`src/rtl/weight_ram_ctrl.sv`:
```
// weight_ram_ctrl: controller on the reader side of the single-port weight RAM.
// It fills the RAM with LFSR-derived signed initial weights. It then streams
// address bursts out over a valid/ready channel. A 2-entry skid FIFO sits behind
// a bypass path, so a word can be offered in the same cycle that ram_q is valid.
// Optional build macro: WEIGHT_SCALE_EN applies an arithmetic >>>2 to each
// initial weight.
module weight_ram_ctrl #(
  parameter int          DATA_W = 10,
  parameter int          ADDR_W = 7,
  parameter int          DEPTH  = 128,
  parameter logic [15:0] SEED   = 16'hACE1
) (
  input  logic              Clock,
  input  logic              Rst,
  input  logic              init_start,
  input  logic              rd_start,
  input  logic [ADDR_W-1:0] rd_base,
  input  logic [ADDR_W:0]   rd_len,
  output logic              busy,
  output logic              init_done,
  output logic [ADDR_W-1:0] ram_addr,
  output logic [DATA_W-1:0] ram_d,
  output logic              ram_we,
  input  logic [DATA_W-1:0] ram_q,
  output logic              w_valid,
  input  logic              w_ready,
  output logic [DATA_W-1:0] w_data,
  output logic              w_last
);

  typedef enum logic [1:0] {S_IDLE, S_INIT, S_READ, S_DRAIN} state_t;

  function automatic logic [15:0] lfsr_next(input logic [15:0] v);
    return (v >> 1) ^ (v[0] ? 16'hB400 : 16'h0000);
  endfunction

  function automatic logic [DATA_W-1:0] weight_of(input logic [DATA_W-1:0] v);
`ifdef WEIGHT_SCALE_EN
    logic signed [DATA_W-1:0] s;
    s = v;
    return s >>> 2;
`else
    return v;
`endif
  endfunction

  state_t            state;
  logic [15:0]       lfsr;
  logic [ADDR_W:0]   rd_left;    // reads still to issue
  logic [ADDR_W:0]   out_left;   // words still to deliver
  logic              addr_vld;   // a read address is on ram_addr this cycle
  logic              q_vld;      // ram_q holds the data for an issued read
  logic [DATA_W-1:0] fifo_mem [2];
  logic              fifo_rd;
  logic              fifo_wr;
  logic [1:0]        fifo_cnt;

  logic              pop;
  logic              fifo_push;
  logic              fifo_pop;
  logic [2:0]        pipe_cnt;
  logic              can_issue;
  logic [ADDR_W-1:0] addr_inc;

  assign busy    = (state != S_IDLE);
  assign w_valid = (fifo_cnt != 2'd0) | q_vld;
  assign w_last  = w_valid & (out_left == (ADDR_W+1)'(1));
  assign pop     = w_valid & w_ready;

  // Output mux: the FIFO head when it holds data, else bypass ram_q; zero when idle.
  // NOTE: always_comb gives every output a default first, so no latch can be inferred.
  always_comb begin
    w_data = '0;
    if (fifo_cnt != 2'd0) w_data = fifo_mem[fifo_rd];
    else if (q_vld)       w_data = ram_q;
  end

  // Issue control: count words held plus reads that will land, allowing for this cycle's pop.
  always_comb begin
    fifo_pop  = pop & (fifo_cnt != 2'd0);
    fifo_push = q_vld & ~((fifo_cnt == 2'd0) & pop);
    pipe_cnt  = 3'(fifo_cnt) + 3'(q_vld) + 3'(addr_vld) - 3'(pop);
    can_issue = (pipe_cnt < 3'd2) && (rd_left != '0);
    addr_inc  = (ram_addr == ADDR_W'(DEPTH-1)) ? '0 : ram_addr + 1'b1;
  end

  // Main FSM: drives the registered RAM pins and keeps the burst counters.
  // NOTE: use non-blocking assignments in clocked blocks, so every register updates from pre-edge values.
  always_ff @(posedge Clock) begin
    if (Rst) begin
      state     <= S_IDLE;
      lfsr      <= SEED;
      init_done <= 1'b0;
      ram_we    <= 1'b0;
      ram_addr  <= '0;
      ram_d     <= '0;
      addr_vld  <= 1'b0;
      rd_left   <= '0;
      out_left  <= '0;
    end else begin
      if (pop) out_left <= out_left - 1'b1;
      case (state)
        S_IDLE: begin
          if (init_start) begin
            state     <= S_INIT;
            init_done <= 1'b0;
            ram_we    <= 1'b1;
            ram_addr  <= '0;
            ram_d     <= weight_of(SEED[DATA_W-1:0]);
            lfsr      <= lfsr_next(SEED);
          end else if (rd_start && rd_len != '0) begin
            state    <= S_READ;
            ram_addr <= rd_base;
            addr_vld <= 1'b1;
            rd_left  <= rd_len - 1'b1;
            out_left <= rd_len;
          end
        end
        S_INIT: begin
          if (ram_addr == ADDR_W'(DEPTH-1)) begin
            state     <= S_IDLE;
            ram_we    <= 1'b0;
            ram_addr  <= '0;
            ram_d     <= '0;
            init_done <= 1'b1;
          end else begin
            ram_addr <= addr_inc;
            ram_d    <= weight_of(lfsr[DATA_W-1:0]);
            lfsr     <= lfsr_next(lfsr);
          end
        end
        S_READ: begin
          if (rd_left == '0) begin
            state    <= S_DRAIN;
            ram_addr <= '0;
            addr_vld <= 1'b0;
          end else if (can_issue) begin
            ram_addr <= addr_inc;
            addr_vld <= 1'b1;
            rd_left  <= rd_left - 1'b1;
          end else begin
            addr_vld <= 1'b0;
          end
        end
        S_DRAIN: begin
          if (out_left == '0) state <= S_IDLE;
        end
        default: state <= S_IDLE;
      endcase
    end
  end

  // Read-return tracking and FIFO pointers.
  always_ff @(posedge Clock) begin
    if (Rst) begin
      q_vld    <= 1'b0;
      fifo_rd  <= 1'b0;
      fifo_wr  <= 1'b0;
      fifo_cnt <= 2'd0;
    end else begin
      q_vld <= addr_vld;
      if (fifo_push) fifo_wr <= ~fifo_wr;
      if (fifo_pop)  fifo_rd <= ~fifo_rd;
      fifo_cnt <= fifo_cnt + 2'(fifo_push) - 2'(fifo_pop);
    end
  end

  // FIFO storage.
  // NOTE: the data array is not reset, because fifo_cnt alone decides which entries are valid.
  always_ff @(posedge Clock) begin
    if (fifo_push) fifo_mem[fifo_wr] <= ram_q;
  end

endmodule

```
`config.mk`:
```
export PLATFORM = asap7
export DESIGN_NAME = weight_ram_ctrl
export DESIGN_NICKNAME = d
export VERILOG_FILES = /design/src/rtl/weight_ram_ctrl.sv
export SDC_FILE = /design/constraint.sdc
export NUM_CORES = 1
export LEC_CHECK = 0
export ABC_AREA = 1
export BUFFER_PORTS_ARGS = -buffer_cell BUFx3_ASAP7_75t_R
export CAP_MARGIN = 15
export CORE_MARGIN = 1
export CORE_UTILIZATION = 45
export CORNER = TC
export CTS_BUF_LIST = BUFx8_ASAP7_75t_R
export DETAILED_ROUTE_END_ITERATION = 16
export PLACE_DENSITY = 0.66
export SYNTH_ARGS = -nofsm -noshare
export SYNTH_HDL_FRONTEND = slang
export SYNTH_SLANG_ARGS = --single-unit
```
`constraint.sdc`:
```
# times in ps, capacitances in fF
create_clock -name Clock -period 860 [get_ports Clock]
set_input_delay 86 -clock Clock [delete_from_list [all_inputs] [get_ports Clock]]
set_output_delay 86 -clock Clock [all_outputs]
set_load 0.5 [all_outputs]
```
# Yosys cells after proc, flatten, opt, wreduce, memory -nomap -nowiden
# Memory sizes are Yosys's and may differ from the RTL's. A register that Yosys moved wholly into a read port is not among the register bits.
# Cells that the tools add are included.
# word_totals
ff_bits	59
mem_bits_rw	20
inputBits	30
output_inout_bits	32
n_memories	1
# op_classes
add_sub_neg	9
order_cmp	1
n_eq_ne	16
mux	46
n_bitwise	10
n_reduce_logical	20
# mem_list
memory	words	word_bits	read_ports	rd_ports_with_merged_regs	write_ports	line	text
fifo_mem	2	10	1	1	1	53	logic [DATA_W-1:0] fifo_mem [2];
# ops
operator	count
two-way mux 8 bit	8
two-way mux 16 bit	3
two-way mux 7 bit	6
two-way mux 10 bit	4
case mux 16 bit (2 select lines)	1
subtractor 8 x 1 -> 8 bit (second input constant)	3
case mux 7 bit (3 select lines)	1
case mux 10 bit (2 select lines)	1
inequality test 2 bit (second input constant)	9
logical NOT 8 bit	2
case mux 8 bit (2 select lines)	1
nonzero test 8 bit	2
XOR 15 x 16 -> 16 bit	1
two-way mux 1 bit	12
AND reduction 3 bit	4
two-way mux 2 bit	5
equality test 8 x 1 -> 1 bit (second input constant)	1
case mux 2 bit (4 select lines)	1
nonzero test 2 bit	4
adder 7 x 1 -> 7 bit (second input constant)	1
equality test 7 bit (second input constant)	1
inequality test 3 bit (second input constant)	2
case mux 1 bit (2 select lines)	3
AND 1 bit	5
other kinds (16)	21

# Longest topological paths before layout
# Gate-level depths: netlist of run 1.
# logic_depth
word_depth	9
ltp_mapped	10
depth_no_buf	10

# Least setup slack after synthesis of run 1
# No wires, ideal clock.
# synth_path
kind	in2reg
startpoint	input w_ready
endpoint	register rd_left[4]
setup_time_ps	21.5
arrival_time_ps	274.6
required_ps	838.5
path_slack_ps	563.9
path_stages	10
cell_sequence	INVx2 > AOI21x1 > AOI21x1 > AOI21x1 > AOI21x1 > NAND2x1 > AOI21x1 > BUFx6f > OAI21x1 > AOI21x1
# synth_between
elab_chain_len	6
# synth_lines
element	line	text
start, declared	26	input logic w_ready,
AND 1 bit	68	assign pop = w_valid & w_ready;
subtractor 3 x 1 -> 3 bit	82	pipe_cnt = 3'(fifo_cnt) + 3'(q_vld) + 3'(addr_vld) - 3'(pop);
< comparator 3 x 2 -> 1 bit	83	can_issue = (pipe_cnt < 3'd2) && (rd_left != '0);
logical AND 1 bit	83	
inequality test 2 bit (no source line)	-	
AND reduction 5 bit (no source line)	-	
end signal, assigned	115	rd_left <= rd_len - 1'b1;
end signal, assigned	140	rd_left <= rd_left - 1'b1;
end, declared	49	logic [ADDR_W:0] rd_left;
# No other way between the ends.
# A chain may end at the register's enable or synchronous reset.

# Worst setup path after layout of run 1
# layout_path
startpoint	register fifo_cnt[0]
endpoint	output w_data[6]
# layout_between
elab_chain_len	2
# layout_lines
element	line	text
start, declared	56	logic [1:0] fifo_cnt;
start signal, assigned	164	fifo_cnt <= fifo_cnt + 2'(fifo_push) - 2'(fifo_pop);
nonzero test 2 bit	74	if (fifo_cnt != 2'd0) w_data = fifo_mem[fifo_rd];
two-way mux 10 bit	74	
end, declared	27	output logic [DATA_W-1:0] w_data,
# No other way between the ends.

==> summary.md, run 1 <==
| Metric | Value |
|---|---|
| Post-synthesis cell area | 64.4 sq um |
| Avg Cell Area, Syn | 0.124 sq um |
| Layout cell share with drive strength beyond 1 | 28.3% |
| Crit path buffers/inverters | 2 |
| Post-synth cell types | 35 |
| Fill count | 768 |
| Die Footprint | 195 sq um |
| Global route total overflow | 0 |
| Most frequent cells in the layout | 80 x DFFHQNx1, 63 x INVx1, 62 x BUFx3, 54 x NAND2x1, 45 x AO21x1 |
| Max Cap Violations | 0 |
| Tcrit/Tclk final | 44.3% |
| Clk slew on worst S/H paths | 17 ps |
| Top Ports | 62 |
| Clk_skew | 2.91 ps |
| CP Class | register to output pin |
| Antenna viol nets, final | 0 |
| Pre-Repair DR Iteration Count | 3 |
| Row count | 44 |
| Worst Setup End Kind | output pin |
| Endpoints failing hold | 0 |
| Pleak | 0.0623 uW |
| Power Density | 7770 nW/um^2 |
| Flip-flop and latch count after synthesis | 80 |
| Number of H-tree levels | 3 |
| CTS sink count | 80 |
| Post-CTS Resized | 0 |
| TritonCTS buffer count | 9 |
| Final-report max-slew violation count | 0 |
| M3 Wirelength | 547 um |
| Synth area leaders | DFFHQNx1 36%, NAND2x1 7.3%, AOI21x1 7.2% |
| Worst hold-check path type | register to register |
| DR DRC count | 0 |
| Worst-Skew Late Latency | 54 ps |
| Startpoint Class | register |
| GP Congestion | 0.537 |
| Total Routing Usage GR | 7.48% |
| Vias/cell | 6.51 |
| TNS Setup | 0 ps |
| Setup violations, final | 0 |
| CP max FO | 13 |
| Syn Inst Count | 519 |
| Routed wire length on M4 | 65 um |
| Die Span Y | 14.0 um |
| Critical Path RT | 774 ps |
| Iter 0 DRT Violations | 103 |
| Shortest period the worst path allows | 381 ps |
| Post-CTS setup buffers | 0 |
| Dpl cells | 644 |
| Number of global-route vias before repair | 4228 |
| Critical path arrival | 295 ps |
| CTS Buffer Depth | 2 |
| Slowest CP cell | DFFHQNx1 |
| Non-Filler Instances | 661 |
| Status | finished clean |
| Worst vdd ir | 0.00188 V |
| DIE WIDTH | 14.0 um |
| Routed via count | 4306 |
| Crit-path leading delay family | flip-flops |
| Worst-Margin Slew | 181 ps |
| CTS tree | built |
| Worst-path cell chain | AND2x2 > INVx1 > AO21x1 > BUFx3 |
| Drt total wl | 1120 um |
| M2 wire length | 474 um |
| # diodes | 0 |
| Global-route wire length before repair | 1910 um |
| Synth area leader | DFFHQNx1 |
| Hold_buf cts | 0 |
| Critical path's largest stage delay | 82 ps |
| Seq/Total Area, Yosys | 36.2% |
| Post-DP HPWL | 830 um |
| Fmax | 2620 MHz |
| Nets | 598 |
| Commonest non-fill, non-tap cell in the layout | DFFHQNx1 |
| Largest net degree at the start of global routing | 33 |
| Std-Cell Core Area | 142 sq um |
| Top cell type's share of synthesized area | 36.2% |
| Starting Density | 45.4% |
| Mapped Nets | 549 |
| Clk root buf | BUFx8 |
| DR WL/cell | 1.70 um |
| Ys Warns | 1 |
| Slew headroom | 43.5% |
| Top layer in use | M5 |
| RSZ-0062 raised after global routing | false |
| Port Buf Inserts | 61 |
| Synth-to-layout area growth | 12.5% |
[worst paths after layout]
check	start	to	slack, ps	depth (start not counted)
min reg2reg	lfsr[15]	lfsr[15]	51	1
max reg2reg	state[1]	ram_addr[5]	485	8
min	lfsr[15]	lfsr[15]	51	1
max	fifo_cnt[0]	w_data[6]	479	4
[layout make-up]
type	count	area, sq um	share of cell area, %
flip-flops and latches	80	23.3	32.2
inverters	66	2.97	4.10
multi-input cells	348	35.6	49.2
clock inverters	5	0.394	0.543
repair buffers	63	5.63	7.77
well taps	88	2.57	3.54
clock buffers	11	1.92	2.66
[registers in the layout, summed over array words and instances (netlist names), 2 cells and up, named ones only]
name	count
lfsr	16
ram_addr	7
out_left	8
state	2
rd_left	8
fifo_mem	20
fifo_cnt	2
ram_d	10
[cells by family (layout without fill, tap and decap cells)]
group,after synthesis,count (layout),share of synthesized area (%)
AO/OA/AOI/OAI,154,154,25.4
XOR/XNOR,15,15,3.76
buffers and inverters,91,145,8.46
flip-flops,80,80,36.2
AND/OR/NAND/NOR,179,179,26.2
[power breakdown]
part | total [uW] | leakage [uW] | internal [uW] | switching, uW
clock network | 86.4 | 0.00306 | 45.8 | 40.5
registers | 218 | 0.0180 | 181 | 36.8
logic | 259 | 0.0412 | 124 | 135
[synth_stat cells]
cell	instances
OR2x2	6
OR3x1	9
OAI21x1	29
AND4x1	1
BUFx3	3
AO22x2	1
NAND2x1	54
OA211x2	1
DFFHQNx1	80
XOR2x2	12
AND5x1	1
BUFx2	14
NAND3x1	5
INVx1	61
NAND2x2	5
BUFx8	1
XNOR2x1	1
AND3x1	35
BUFx6f	7
XNOR2x2	2
OR4x2	1
AO21x1	45
OR2x4	1
AO22x1	6
AOI21x1	40
NOR2x2	2
OA21x2	31
NOR3x2	1
AND4x2	3
INVx3	1
OR4x1	2
INVx2	4
NOR2x1	39
AND2x2	14
AOI211x1	1
[routing by layer]
metal,track usage (%),vias to the layer above
M4,2.43,42
M5,2.54,0
M2,16.7,2316
M7,0,-
M6,0,0
M3,14.7,153
M1,-,1795
[stage by stage]
step / util (%) / total power (uW) / setup slack, ps / hold WS [ps] / cell area [sq um]
after CTS: 51.0 / 564 / 476 / 51.3 / 72.3
after global placement: 49.3 / 476 / 492 / 51.0 / 69.9
after detailed placement: 49.3 / 479 / 484 / 51.2 / 69.9
after global routing: 51.1 / 585 / 467 / 52.9 / 72.5
final: 51.1 / 563 / 479 / 50.7 / 72.5
after floorplan: - / 450 / 564 / 49.4 / 64.4
Note: power is estimated with default switching activity, not from simulation.
==> run 2, diff against run 1 <==
--- a/config.mk
+++ b/config.mk
@@ -5,7 +5,7 @@
 export SDC_FILE = /design/constraint.sdc
 export NUM_CORES = 1
 export LEC_CHECK = 0
-export ABC_AREA = 1
+export ABC_AREA = 0
 export BUFFER_PORTS_ARGS = -buffer_cell BUFx3_ASAP7_75t_R
 export CAP_MARGIN = 15
 export CORE_MARGIN = 1
@@ -13,7 +13,7 @@
 export CORNER = TC
 export CTS_BUF_LIST = BUFx8_ASAP7_75t_R
 export DETAILED_ROUTE_END_ITERATION = 16
-export PLACE_DENSITY = 0.66
+export PLACE_DENSITY = 0.69
 export SYNTH_ARGS = -nofsm -noshare
 export SYNTH_HDL_FRONTEND = slang
 export SYNTH_SLANG_ARGS = --single-unit
==> constraint.sdc (replaced) <==
# times in ps, capacitances in fF
create_clock -name Clock -period 320 [get_ports Clock]
set_input_delay 32 -clock Clock [delete_from_list [all_inputs] [get_ports Clock]]
set_output_delay 32 -clock Clock [all_outputs]
set_load 0.5 [all_outputs]
==> run 2 against run 1 <==
Compared with the run above:
- core utilization rose by 2.5 points
- flip-flop and latch count is the same
- largest cell class unchanged
- non-clock buffer count is 30 higher
- sequential power is 88% higher
- die area decreased by 1.5%
- first-iteration DRC count increased by 43%
==> summary.md, run 2 <==
| Metric | Value |
|---|---|
| Iter 0 DRT Violations | 147 (was 103) |
| Net Sw Power | 277 uW (was 213 uW) |
| Global-route wire length before repair | 2000 um (was 1910 um) |
| Final-report max-slew violation count | 0 (unchanged) |
| TNS Setup | 0 ps (unchanged) |
| Combinational fraction of design power | 31.4% (was 46.0%) |
| Tcrit/Tclk final | 95.3% |
| Post-CTS setup buffers | 0 (unchanged) |
| Row count | 43 (was 44) |
| Setup violations, final | 0 (unchanged) |
| Worst reg2reg setup slack | 19 ps (was 485 ps) |
| Flip-flop and latch count after synthesis | 80 (unchanged) |
| Worst r2r dst | rd_left[6] (was ram_addr[5]) |
| Avg Cell Area, Syn | 0.126 sq um (was 0.124 sq um) |
| Worst vdd ir | 0.00414 V (was 0.00188 V) |
| Post-CTS Resized | 0 (unchanged) |
| Die Footprint | 192 sq um (was 195 sq um) |
| Endpoints failing hold | 0 (unchanged) |
| RSZ-0062 raised after global routing | false (unchanged) |
| Clock share of power | 25.5% (was 15.3%) |
| R2r worst-path depth | 6 (was 8) |
| Slew headroom | 59.2% (was 43.5%) |
| Synth area leader | DFFHQNx1 (unchanged) |
| Std-Cell Core Area | 137 sq um (was 142 sq um) |
| GP Congestion | 0.537 (about the same) |
| Worst-Margin Slew | 131 ps (was 181 ps) |
| Post-synthesis cell area | 63.3 sq um (was 64.4 sq um) |
| Hold worst-path end | fifo_mem[1][2] (was lfsr[15]) |
| Shortest period the worst path allows | 305 ps |
| Routed wire length on M4 | 93 um (was 65 um) |
| CP Class | register to output pin (unchanged) |
| Cells on Worst Hold Path | 2 (was 1) |
| Pleak | 0.0701 uW (was 0.0623 uW) |
| Seq/Total Area, Yosys | 36.8% (was 36.2%) |
| Worst-Skew Late Latency | 55 ps (was 54 ps) |
| Commonest non-fill, non-tap cell in the layout | BUFx3 (was DFFHQNx1) |
| Synth Flop Type | DFFHQNx1 (unchanged) |
| DR WL/cell | 1.85 um (was 1.70 um) |
| Starting Density | 46.1% (was 45.4%) |
| CTS tree | built (unchanged) |
| Total Routing Usage GR | 7.96% (was 7.48%) |
| Worst Hold Launch | ram_q[2] (was lfsr[15]) |
| Clk slew on worst S/H paths | 16 ps (was 17 ps) |
| Drt total wl | 1230 um (was 1120 um) |
| Clk_skew | 3.26 ps (was 2.91 ps) |
| Reg power frac | 43.1% (was 38.6%) |
| M2 wire length | 526 um (was 474 um) |
| Non-Filler Instances | 665 (was 661) |
| Antenna viol nets, final | 0 (unchanged) |
| Global route total overflow | 0 (unchanged) |
| Internal power | 675 uW (was 350 uW) |
| Worst hold-check path type | primary input to register (was register to register) |
| Max Cap Violations | 0 (unchanged) |
| Critical Path RT | 288 ps (was 774 ps) |
| Final design utilization | 53.6% (was 51.1%) |
| Routed via count | 4655 (was 4306) |
| Most common cell in the netlist | DFFHQNx1 (unchanged) |
| Vias/cell | 7.00 (was 6.51) |
| Number of global-route vias before repair | 4238 (was 4228) |
| Max FFs per register | 20 (unchanged) |
| DIE WIDTH | 13.9 um (was 14.0 um) |
| Post-DP HPWL | 878 um (was 830 um) |
| Reg with most FFs | fifo_mem (unchanged) |
| Die Span Y | 13.9 um (was 14.0 um) |
| Clk root buf | BUFx8 (unchanged) |
| Worst r2r src | fifo_cnt[1] (was state[1]) |
| TritonCTS buffer count | 9 (unchanged) |
| Ys Warns | 1 (unchanged) |
| Dpl cells | 640 (was 644) |
| Number of H-tree levels | 3 (unchanged) |
| Top cell type's share of synthesized area | 36.8% (was 36.2%) |
| Synth area leaders | DFFHQNx1 37%, AO21x1 7.6%, OA21x2 7.3% (was DFFHQNx1 36%, NAND2x1 7.3%, AOI21x1 7.2%) |
| CTS Buffer Depth | 2 (unchanged) |
| Post-synth cell types | 42 (was 35) |
| CTS sink count | 80 (unchanged) |
| Hold_buf cts | 0 (unchanged) |
| Largest net degree at the start of global routing | 28 (was 33) |
| CP max FO | 10 (was 13) |
| Status | finished clean (unchanged) |
| Power Density | 12900 nW/um^2 (was 7770 nW/um^2) |
| M3 Wirelength | 566 um (was 547 um) |
| Layout cell share with drive strength beyond 1 | 38.0% (was 28.3%) |
| Syn Inst Count | 501 (was 519) |
| Most frequent cells in the layout | 82 x BUFx3, 80 x DFFHQNx1, 55 x AO21x1, 54 x INVx1, 45 x OA21x2 (was 80 x DFFHQNx1, 63 x INVx1, 62 x BUFx3, 54 x NAND2x1, 45 x AO21x1) |
| Mapped Nets | 531 (was 549) |
| Synth async-reset ratio | 0% (unchanged) |
| Critical path arrival | 273 ps (was 295 ps) |
| Switching Share | 29.1% (was 37.8%) |
| Regs by FF count | fifo_mem: 20 flops, lfsr: 16 flops, ram_d: 10 flops (unchanged) |
| # diodes | 0 (unchanged) |
| DR DRC count | 0 (unchanged) |
| Startpoint Class | register (unchanged) |
| Port Buf Inserts | 61 (unchanged) |
| Pre-Repair DR Iteration Count | 2 (was 3) |
| Nets | 604 (was 598) |
| Worst Setup End Kind | output pin (unchanged) |
| Fill count | 708 (was 768) |
| Fmax | 3280 MHz |
| Top Ports | 62 (unchanged) |
| Post-synth top cells | 80 x DFFHQNx1, 55 x AO21x1, 53 x INVx1, 45 x OA21x2, 38 x AND3x1 (was 80 x DFFHQNx1, 61 x INVx1, 54 x NAND2x1, 45 x AO21x1, 40 x AOI21x1) |
| Synth-to-layout area growth | 16.1% (was 12.5%) |
==> run 2: cell count changes after synthesis, moves of 7 or more <==
cell / before / now
AO221x1: 0 / 8
OAI21x1: 29 / 5
NOR2x1: 39 / 25
AOI21x1: 40 / 14
OA21x2: 31 / 45
INVx1: 61 / 53
OA211x2: 1 / 16
NAND2x1: 54 / 34
AND4x1: 1 / 10
AO21x1: 45 / 55
OR3x1: 9 / 16
==> run 2: layer usage <==
layer | share of wire [%] | GRT usage (%)
M7 | 0 | 0
M6 | 0 | 0
M5 | 3.6 | 3.15
M4 | 7.6 | 2.46
M3 | 46 | 14.5
M2 | 43 | 19.0
==> run 2: cells by family (layout without fill, tap and decap cells) <==
logic type	Yosys count	in the layout	share of synthesized area (%)
compound gates	159	159	27.3
buf+inv	87	165	8.49
flops	80	80	36.8
xor+xnor	12	12	3.04
fa+ha+maj	1	1	0.207
simple gates	162	162	24.2
==> run 2: worst max-delay path by stage <==
| stage | cells after the start | end | start | slack, ps |
|---|---|---|---|---|
| final | 5 | w_data[9] | q_vld | 15 |
| after global routing | 5 | w_data[9] | q_vld | 2 |
| after CTS | 5 | w_data[9] | q_vld | 13 |
| after detailed placement | 6 | rd_left[6] | fifo_cnt[1] | 14 |
| after global placement | 6 | rd_left[6] | fifo_cnt[1] | 19 |
| after floorplan | 7 | rd_left[6] | state[0] | 17 |
==> run 2: area by class of cell <==
type	instances	area [sq um]	share of cell area [%]
clock buffer	13	2.27	3.09
clock inverter	3	0.175	0.238
inverter	56	2.51	3.41
multi-input combinational	334	34.6	47.1
sequential	80	23.3	31.7
tap	86	2.51	3.41
timing repair buffer	93	8.12	11.0
==> run 2: critical path, cell delays in order (launching register included) <==
cell and delay [ps]:
DFFHQNx1 68, BUFx3 36, INVx1 42, AND3x1 37
AO21x1 17, BUFx3 17
==> run 2: power groups by stage <==
stage          sequential [uW]  clock, uW  combinational, uW
2_1_floorplan              417          0                248
3_3_place_gp               420          0                293
3_5_place_dp               420          0                296
4_1_cts                    410        246                298
5_1_grt                    413        256                314
6_report                   410        243                299
==> run 2: stage by stage <==
step | total power (uW) | hold WS (ps) | setup WS, ps | area [sq um]
6_report | 952 | 2.85 | 15.0 | 73.5
4_1_cts | 954 | 0.115 | 13.1 | 72.9
2_1_floorplan | 665 | 42.0 | 16.9 | 63.3
3_3_place_gp | 713 | 57.7 | 19.0 | 70.4
5_1_grt | 983 | 0.00478 | 1.79 | 73.5
3_5_place_dp | 717 | 57.3 | 14.3 | 70.4
